## config.mk

```make
export PLATFORM = ihp-sg13g2
export DESIGN_NAME = seg7_scan_driver
export DESIGN_NICKNAME = d
export VERILOG_FILES = /design/src/rtl/seg7_scan_driver.sv
export SDC_FILE = /design/constraint.sdc
export NUM_CORES = 1
export LEC_CHECK = 0
export BUFFER_PORTS_ARGS = -buffer_cell sg13g2_buf_4
export CORE_AREA = 24 24 168 171
export DETAILED_ROUTE_END_ITERATION = 8
export DIE_AREA = 0 0 192 195
export PLACE_DENSITY = 0.78
export SETUP_SLACK_MARGIN = 0.02
export SLEW_MARGIN = 40
export SYNTH_ARGS = -nofsm -noshare
export SYNTH_HDL_FRONTEND = slang
export SYNTH_SLANG_ARGS = --single-unit
```

## constraint.sdc

```tcl
create_clock -name CLK -period 6.6 [get_ports CLK]
set_clock_uncertainty 0.15 [all_clocks]
set_input_delay 1.32 -clock CLK [delete_from_list [all_inputs] [get_ports CLK]]
set_output_delay 1.32 -clock CLK [all_outputs]
set_load 0.02 [all_outputs]
```

## src/rtl/seg7_scan_driver.sv

```systemverilog
// seg7_scan_driver: multiplexed 7-segment scan driver with a built-in prescaler,
// double-buffered snapshot (staging -> display at frame boundary) and page select.
// Optional feature macro: SEG7_LZ_BLANK_EN (leading-zero suppression in the page).
module seg7_scan_driver #(
  parameter int DIGITS   = 4,
  parameter int PAGES    = 2,
  parameter int SCAN_DIV = 50000,
  parameter int PW       = 1
) (
  input  logic                        CLK,
  input  logic                        Reset,
  input  logic [4*DIGITS*PAGES-1:0]   Data,
  input  logic                        Load,
  input  logic [PW-1:0]               Page,
  input  logic                        Blank,
  output logic [DIGITS-1:0]           AN,
  output logic [7:0]                  Seg,
  output logic                        Busy
);

  localparam int CW  = $clog2(SCAN_DIV);
  localparam int IW  = $clog2(DIGITS);
  localparam int PGW = (PAGES > 1) ? $clog2(PAGES) : 1;

  logic [CW-1:0]                          cnt;
  logic [IW-1:0]                          idx, idx_nxt;
  logic [PAGES-1:0][DIGITS-1:0][3:0]      stg, stg_nxt, disp, disp_nxt;
  logic [PGW-1:0]                         page_q, page_nxt, pg_in;
  logic                                   busy, busy_nxt;
  logic                                   tick, frame;
  logic [3:0]                             nib;
  logic [DIGITS-1:0]                      an_nxt;
  logic [7:0]                             seg_nxt;

  // Active-low hex font, dp off.
  function automatic logic [7:0] font(input logic [3:0] v);
    logic [7:0] s;
    s = 8'hFF;
    case (v)
      4'h0: s = 8'hC0; 4'h1: s = 8'hF9; 4'h2: s = 8'hA4; 4'h3: s = 8'hB0;
      4'h4: s = 8'h99; 4'h5: s = 8'h92; 4'h6: s = 8'h82; 4'h7: s = 8'hF8;
      4'h8: s = 8'h80; 4'h9: s = 8'h90; 4'hA: s = 8'h88; 4'hB: s = 8'h83;
      4'hC: s = 8'hC6; 4'hD: s = 8'hA1; 4'hE: s = 8'h86; 4'hF: s = 8'h8E;
      default: s = 8'hFF;
    endcase
    return s;
  endfunction

  // Scan timing, snapshot commit and page latch for the coming edge.
  always_comb begin
    tick     = (cnt == CW'(SCAN_DIV - 1));
    frame    = tick && (idx == IW'(DIGITS - 1));
    idx_nxt  = idx;
    if (tick) idx_nxt = (idx == IW'(DIGITS - 1)) ? '0 : idx + 1'b1;
    // Out-of-range page requests fall back to page 0; clamp once at the latch.
    pg_in    = (32'(Page) < PAGES) ? PGW'(Page) : '0;
    stg_nxt  = stg;
    disp_nxt = disp;
    busy_nxt = busy;
    page_nxt = page_q;
    if (frame) begin
      page_nxt = pg_in;
      busy_nxt = 1'b0;
      if (Load) begin
        // Load coinciding with the boundary bypasses staging entirely.
        stg_nxt  = Data;
        disp_nxt = Data;
      end else if (busy) begin
        disp_nxt = stg;
      end
    end else if (Load) begin
      stg_nxt  = Data;
      busy_nxt = 1'b1;
    end
  end

`ifdef SEG7_LZ_BLANK_EN
  // zfrom[i]: nibbles i..DIGITS-1 of the page about to be shown are all zero.
  logic [DIGITS-1:0] zfrom;
  logic              lz_dark;
  for (genvar g = 0; g < DIGITS; g++) begin : g_lz
    assign zfrom[g] = (disp_nxt[page_nxt][DIGITS-1:g] == '0);
  end
  assign lz_dark = (idx_nxt != '0) && zfrom[idx_nxt];
`endif

  // Digit decode uses post-edge idx/display/page so digit 0 of a frame is fresh.
  always_comb begin
    nib             = disp_nxt[page_nxt][idx_nxt];
    an_nxt          = '1;
    an_nxt[idx_nxt] = 1'b0;
    seg_nxt         = font(nib);
`ifdef SEG7_LZ_BLANK_EN
    if (lz_dark) begin
      an_nxt  = '1;
      seg_nxt = 8'hFF;
    end
`endif
  end

  // Prescaler, scan index and snapshot buffers.
  always_ff @(posedge CLK) begin
    if (Reset) begin
      cnt    <= '0;
      idx    <= IW'(DIGITS - 1);
      stg    <= '0;
      disp   <= '0;
      busy   <= 1'b0;
      page_q <= '0;
    end else begin
      cnt    <= tick ? '0 : cnt + 1'b1;
      idx    <= idx_nxt;
      stg    <= stg_nxt;
      disp   <= disp_nxt;
      busy   <= busy_nxt;
      page_q <= page_nxt;
    end
  end

  // Registered digit outputs: dark on Blank, refreshed on tick, held otherwise.
  always_ff @(posedge CLK) begin
    if (Reset || Blank) begin
      AN  <= '1;
      Seg <= 8'hFF;
    end else if (tick) begin
      AN  <= an_nxt;
      Seg <= seg_nxt;
    end
  end

  assign Busy = busy;

endmodule

```

### Yosys cells after proc, flatten, opt, wreduce, memory -nomap -nowiden

Memory sizes are Yosys's and may differ from the RTL's. A register that Yosys moved wholly into a read port is not among the register bits.
Cells that the tools add are included.

* add/subtract/negate cells: 2
* magnitude comparators: 3
* equal/unequal tests: 2
* muxes and demuxes: 12
* bitwise logic cells: 1
* reductions and logical operators: 5

Operators with widths (count)
* $mux 32: 3
* $mux 16: 2
* $add 16x1->16 const B: 1
* $eq 16x16->1 const B: 1
* $bmux 4 s2: 1
* $mux 2: 2
* $mux 4: 1
* $not 4->4: 1
* $reduce_or 2->1: 2
* $lt 2x3->1 const B: 1
* $add 2x1->2 const B: 1
* $demux 1 s2: 1
* $eq 2x2->1 const B: 1
* $ge 2x1->1 const B: 1
* $logic_and 1x1->1: 2
* $lt 1x2->1 const B: 1
* $mux 1: 2
* $logic_or 1x1->1: 1

* register bits after elaboration: 96
* bits in read-only memories: 112
* input port bits: 37
* output and inout port bits: 13
* logic and storage cells: 48
* memories kept: 1

Memories
* (name not given): depth 16, width 7, rd ports 1, clocked after Yosys merged registers in 1, wr ports 0, RTL line 39 `case (v)`

### Logic depth before layout (Yosys ltp)

Gate-level depths: netlist of run 1.

* depth in word-level cells: 8
* gate-level depth with buffers: 15
* depth with buffers taken out: 11

### Worst setup path after synthesis of run 1

Ideal clock, no wire load.

* kind: input to register
* from: in Load
* to: reg Seg[3]
* arrival: 2.735 ns
* data required time: 6.312 ns
* slack: 3.577 ns
* stages: 13
* buffers on the path: 3
* cells stage by stage: buf_1 buf_1 mux2_1 nor2_1 nor3_1 a221oi_1 o21ai_1 a221oi_1 buf_4 inv_1 or2_1 or2_1 a221oi_1

* longest elaborated chain between the ends: 6

Ends and longest elaborated chain
* start: declaration: RTL line 13 `input logic Load,`
* $mux 32: RTL line 64 `if (Load) begin`
* $mux 32: RTL line 61 `if (frame) begin`
* $mux 16 (not written as such) (2 in a row): RTL line 89 `nib = disp_nxt[page_nxt][idx_nxt];`
* $bmux 4 s2: RTL line 89
* $mux 4 (not written as such): RTL line 89
* end: declaration: RTL line 17 `output logic [7:0] Seg,`

No other way between the ends. The select of a mux whose other input is x is not followed.
A chain may end at the register's enable or synchronous reset.

### Worst setup path after layout of run 1

* from: in Load
* to: reg Seg[1]

The elaborated chain is that of the path after synthesis.

==> results of run 1 <==
worst register-to-register path, stage delays in order, from the launching register on:
cell and delay [ps]:
dfrbpq_1 220, nand2b_2 140, or4_1 280, buf_1 180, nor3_2 300, mux2_1 250, a22oi_1 100, a221oi_1 190
nand3_1 280, buf_1 200, nor3_2 160, a21oi_1 60, nand2b_1 90, a21oi_1 70
worst paths after layout:
check | end | slack, ps | depth (start not counted)
setup reg to reg | Seg[1] | 3800 | 13
setup / recovery | Seg[1] | 3300 | 14
hold reg to reg | disp[0] | 140 | 2
hold / removal | disp[0] | 140 | 2
metrics by stage:
stage / setup WS (ps) / hold slack [ps] / instances
4_1_cts: 3370 / 148 / 801
3_5_place_dp: 3050 / 139 / 783
2_1_floorplan: 3580 / 123 / 737
5_1_grt: 3150 / 166 / 801
3_3_place_gp: 3180 / 134 / 783
6_report: 3300 / 141 / 801
layout by cell type (no fill, tap or decap), drive strengths merged, types with 10 or more instances in the layout:
| master | n |
|---|---|
| nand2 | 60 |
| tiehi | 96 |
| buf | 114 |
| dfrbpq | 95 |
| nand4 | 16 |
| o21ai | 24 |
| a21oi | 75 |
| inv | 22 |
| nand3 | 15 |
| or2 | 10 |
| and2 | 26 |
| nor2 | 115 |
| xnor2 | 10 |
| mux2 | 12 |
| nand2b | 13 |
| nor4 | 11 |
| nor3 | 30 |
| a22oi | 12 |
report_power, final:
| group | internal, mW | total, mW | switching [mW] |
|---|---|---|---|
| registers | 0.782 | 0.785 | 0.00372 |
| clock network | 0.363 | 0.535 | 0.172 |
| logic | 0.0240 | 0.0581 | 0.0340 |
| total | 1.17 | 1.38 | 0.210 |
state kept, by name (all words and copies together), names as in the netlist:
name,cells
AN,4
idx,2
Busy,1
cnt,16
stg,32
disp,32
page_q,1
Seg,7
cells by family after synthesis:
family / share of synthesized area, %
compound gates: 12.4
xor+xnor: 2.68
buf+inv: 6.01
flops: 47.7
mux: 2.23
other cells: 0.0744
simple gates: 28.9
final cells by class:
cell class              instances  area, um2
flip-flops and latches         95       4650
clock inverters                 1       5.44
fillers                      1121       8900
clock buffers                  17        749
inverters                      21        114
tie cells                      96        697
repair buffers                 97       1050
multi-input cells             474       4510
layer usage:
layer | share of wire (%) | track usage [%] | up-vias
Metal5 | 0.22 | 0 | -
Metal4 | 7.4 | 0.562 | 4
Metal3 | 44 | 11.4 | 237
Metal2 | 49 | 18.3 | 2204
Metal1 | - | - | 2483
==> impl_metrics.ini, run 1 <==
[run_status]
status = finished, violations left
violations = max-fanout violations

[detailed_routing]
viasPerCell = 6.15
drt_first_pass_iters = 5
wl_per_cell_um = 24.8
route.metal3.wl_mm = 8.64
drt_iter0_drc = 314
via_count = 4928
metal2_length_mm = 9.70
wirelength_mm = 19.9
drc = 0
drtAntennaViolNets = 0
dr_wl_metal4_mm = 1.47

[power]
report.power.total_mw = 1.38
peakVddDrop_mv = 0.999
leakagePower_nw = 618
p_per_area_nw_per_um2 = 117

[final_layout]
final_cell_area_um2 = 11800
nNetsFinal = 839
drive_gt1_share_pct = 10.4
diodes = 0
post-route-util_pct = 57.0
area_growth_pct = 20.7

[timing]
final-setup-viol-count = 0
drv_slew = 0
fmax_ghz = 0.303
slew_headroom_pct = 84.0
drv_fanout = 1
hold_viol = 0
worst_pin_slew_ps = 402
fin_tns_setup_ps = 0
period_share_pct = 50.1
fin_crit_ps = 3300
rsz0062_at_grt = false

[die]
rows = 38
tapCellCount = 0
io_pins = 50
coreArea_um2 = 20700
die-area_um2 = 37400
initial_utilization_pct = 47.2
die_w_um = 192
die_h_um = 195

[synthesis]
synth_top_area_share_pct = 47.7
synthTopCellsByCount = nor2_1, dfrbpq_1, a21oi_1, nand2_1, buf_1
yosysWarnings = 2
synth_ff_type = dfrbpq_1
synth.most_common_cell = nor2_1
synth-seq-area-share_pct = 47.7
avgSynthCellArea_um2 = 15.2
synth_top_area_cell = dfrbpq_1
ys_ff_latch = 95
synth_area_um2 = 9760
synthCells = 642
synth_area_leaders = dfrbpq_1, nor2_1, a21oi_1
yosysUniqueCellTypes = 36

[global_route]
grt.total_usage_pct = 7.38
grt_pass1_vias = 4962
grt_max_degree = 17
antenna_found_initial = 0
grt_overflow_total = 0
grt_pass1_wl_mm = 32.1

[clock_network]
htreeDepth = 4
post_cts_resized = 0
cts_num_sinks = 95
clock_latency_ps = 300
postCtsSetupRepairBufs = 0
cts.path.max_buffers = 2
cts_hold_buf = 0
cts_tree = built
clk_pin_slew_worst_paths_ps = 30
cts_made_buffers = 17
cts_root_buffer = buf_8

[setup_path]
crit_chain = buf_4, buf_1, nor2_1, inv_1, nor2_1, mux2_1, a22oi_1, a221oi_1, nand3_1, buf_1, nor3_2, a21oi_1, nand2b_1, a21oi_1
worst-setup-path-type = primary input to register
startpoint = Load
timing.rr.start = cnt[7]
path_delay_family = simple AND/OR/NAND/NOR gates
crit_buf_inv = 4
cp.arrival_ps = 3330
crit_required_ps = 6630
end_kind = register
path_max_fanout = 7
max_stage_delay_ps = 280
worst_path_max_delay_cell = nand3_1
start_kind = primary input

[placed_design]
gp_congestion = 0.535
placedInstanceArea_um2 = 11000
port_buffers = 48
dp_hpwl_mm = 15.8

[run]
maxCapViolations = 0

[hold_path]
hold_path.class = register to register
min-delay-start = disp[0]
(Power assumes the default switching activity.)
==> inputs of run 2 (changes only) <==
==> constraint.sdc (replaced) <==
create_clock -name CLK -period 3.4 [get_ports CLK]
set_clock_uncertainty 0.15 [all_clocks]
set_input_delay 0.68 -clock CLK [delete_from_list [all_inputs] [get_ports CLK]]
set_output_delay 0.68 -clock CLK [all_outputs]
set_load 0.02 [all_outputs]
==> run 2 against run 1 <==
Net effect: the run still ends with max-fanout violations unresolved; combinational power increased by 93%; clock power increased by 93%; register-to-register slack got worse by 3200 ps; critical path depth decreased by 3; count of clock-buffer cells in the layout unchanged; sequential cell count unchanged; total power increased by 94%; die area unchanged; worst setup slack got worse by 2600 ps.
==> impl_metrics.ini, run 2 (synthesis results as in run 1) <==
[timing]
worst_pin_slew_ps = 478
drv_fanout = 1
fmax_ghz = 0.363
hold_viol = 0
final-setup-viol-count = 0
slew_headroom_pct = 80.9
rsz0062_at_grt = false
fin_tns_setup_ps = 0
fin_crit_ps = 2750
drv_slew = 0
period_share_pct = 81.0
fin_hold_ws_ps = 147

[power]
report.power.total_mw = 2.67
p_per_area_nw_per_um2 = 226
pwr-share-comb_pct = 4.2
p_sw_share_pct = 15.1
peakVddDrop_mv = 3.78
internal_power_mw = 2.27
leakagePower_nw = 620
seq_power_share_pct = 57.1
power_frac_clock_pct = 38.7
power.switching_uw = 403

[die]
coreArea_um2 = 20700
tapCellCount = 0
die_h_um = 195
die_w_um = 192
die-area_um2 = 37400
initial_utilization_pct = 47.2
io_pins = 50
rows = 38

[global_route]
grt.metal3_usage_pct = 11.0
antenna_found_initial = 0
globalRoutemetal2Util_pct = 17.9
grt_overflow_total = 0
busiest_layer = Metal2
use_metal4_pct = 0.433
grt_pass1_wl_mm = 31.3
grt.total_usage_pct = 7.15
grt_pass1_vias = 4875
grt_max_degree = 17

[hold_path]
min_delay_path_depth = 2
hold_path.class = register to register

[final_layout]
final_cells = 804
layout_common_cells = nor2_1, tiehi, dfrbpq_1, a21oi_1, nand2_1
area_growth_pct = 21.0
layout_commonest_cell = nor2_1
reg.largest.list = disp (32), stg (32), cnt (16)
diodes = 0
n_fill_cell = 1107
drive_gt1_share_pct = 10.3
nNetsFinal = 842

[run_status]
status = finished, violations left
violations = max-fanout violations

[setup_path]
start_kind = register
worst-setup-path-type = register to register
end_kind = register
cp.arrival_ps = 2760
path_max_fanout = 7
crit_required_ps = 3410
ff2ff_path_depth = 11

[clock_network]
cts_tree = built
postCtsSetupRepairBufs = 0
cts_num_sinks = 95
cts_root_buffer = buf_8
htreeDepth = 4
post_cts_resized = 0
clk_pin_slew_worst_paths_ps = 30
clock_latency_ps = 290
cts_hold_buf = 0
cts_made_buffers = 17
cts.path.max_buffers = 2

[detailed_routing]
viasPerCell = 6.05
drtAntennaViolNets = 0
drt_first_pass_iters = 5
drt_iter0_drc = 289
wirelength_mm = 19.3
wl_per_cell_um = 24.0
drc = 0
via_count = 4865

[placed_design]
dp_hpwl_mm = 15.4
gp_congestion = 0.519
port_buffers = 48
place_inst = 786

[run]
maxCapViolations = 0
==> run 2: cell types whose count changed in the layout (fill, tap and decap cells not counted) <==
cell   previous run  this run
buf_1            49        52
==> run 2: worst max-delay path, cell delays in order (launching register included) <==
cell and delay [ps]:
dfrbpq_1 210, and4_1 260, nand4_1 420, or3_1 360
a21o_1 210, nand4_1 70, nand3_1 90, a221oi_1 330
nand2_1 230, inv_1 90, a21oi_1 80, a221oi_1 130
==> run 2: layer usage <==
| metal | wire length, um | part of all wire, % |
|---|---|---|
| Metal2 | 9770 | 51 |
| Metal3 | 8400 | 44 |
| Metal4 | 1120 | 5.8 |
| Metal5 | 12 | 0.062 |
==> run 2: power groups by stage <==
stage               logic [mW]  clock network, mW  registers, mW
detailed placement       0.110                  0           1.54
CTS                      0.111               1.05           1.52
global placement         0.107                  0           1.54
floorplan               0.0639                  0           1.54
global route             0.126               1.09           1.52
finish                   0.112               1.03           1.52
==> run 2: metrics by stage <==
step           utilization (%)  cell area [um2]  setup WS (ps)
2_1_floorplan                -            10400           1020
3_3_place_gp              53.4            11100            597
3_5_place_dp              53.4            11100            440
4_1_cts                   57.1            11800            674
5_1_grt                   57.1            11800            426
6_report                  57.1            11800            646
==> run 2: final cells by class <==
class	instances	area, um2	area share, %
Clock buffer	17	749	6.35
Clock inverter	1	5.44	0.0461
Inverter	21	114	0.968
Multi-Input combinational cell	474	4510	38.2
Sequential cell	95	4650	39.4
Tie cell	96	697	5.90
Timing Repair Buffer	100	1070	9.10
==> run 2: worst paths after layout <==
kind / from / slack, ps / endpoint
max: cnt[1] / 650 / Seg[3]
min: disp[0] / 150 / disp[0]
max reg2reg: cnt[1] / 650 / Seg[3]
min reg2reg: disp[0] / 150 / disp[0]
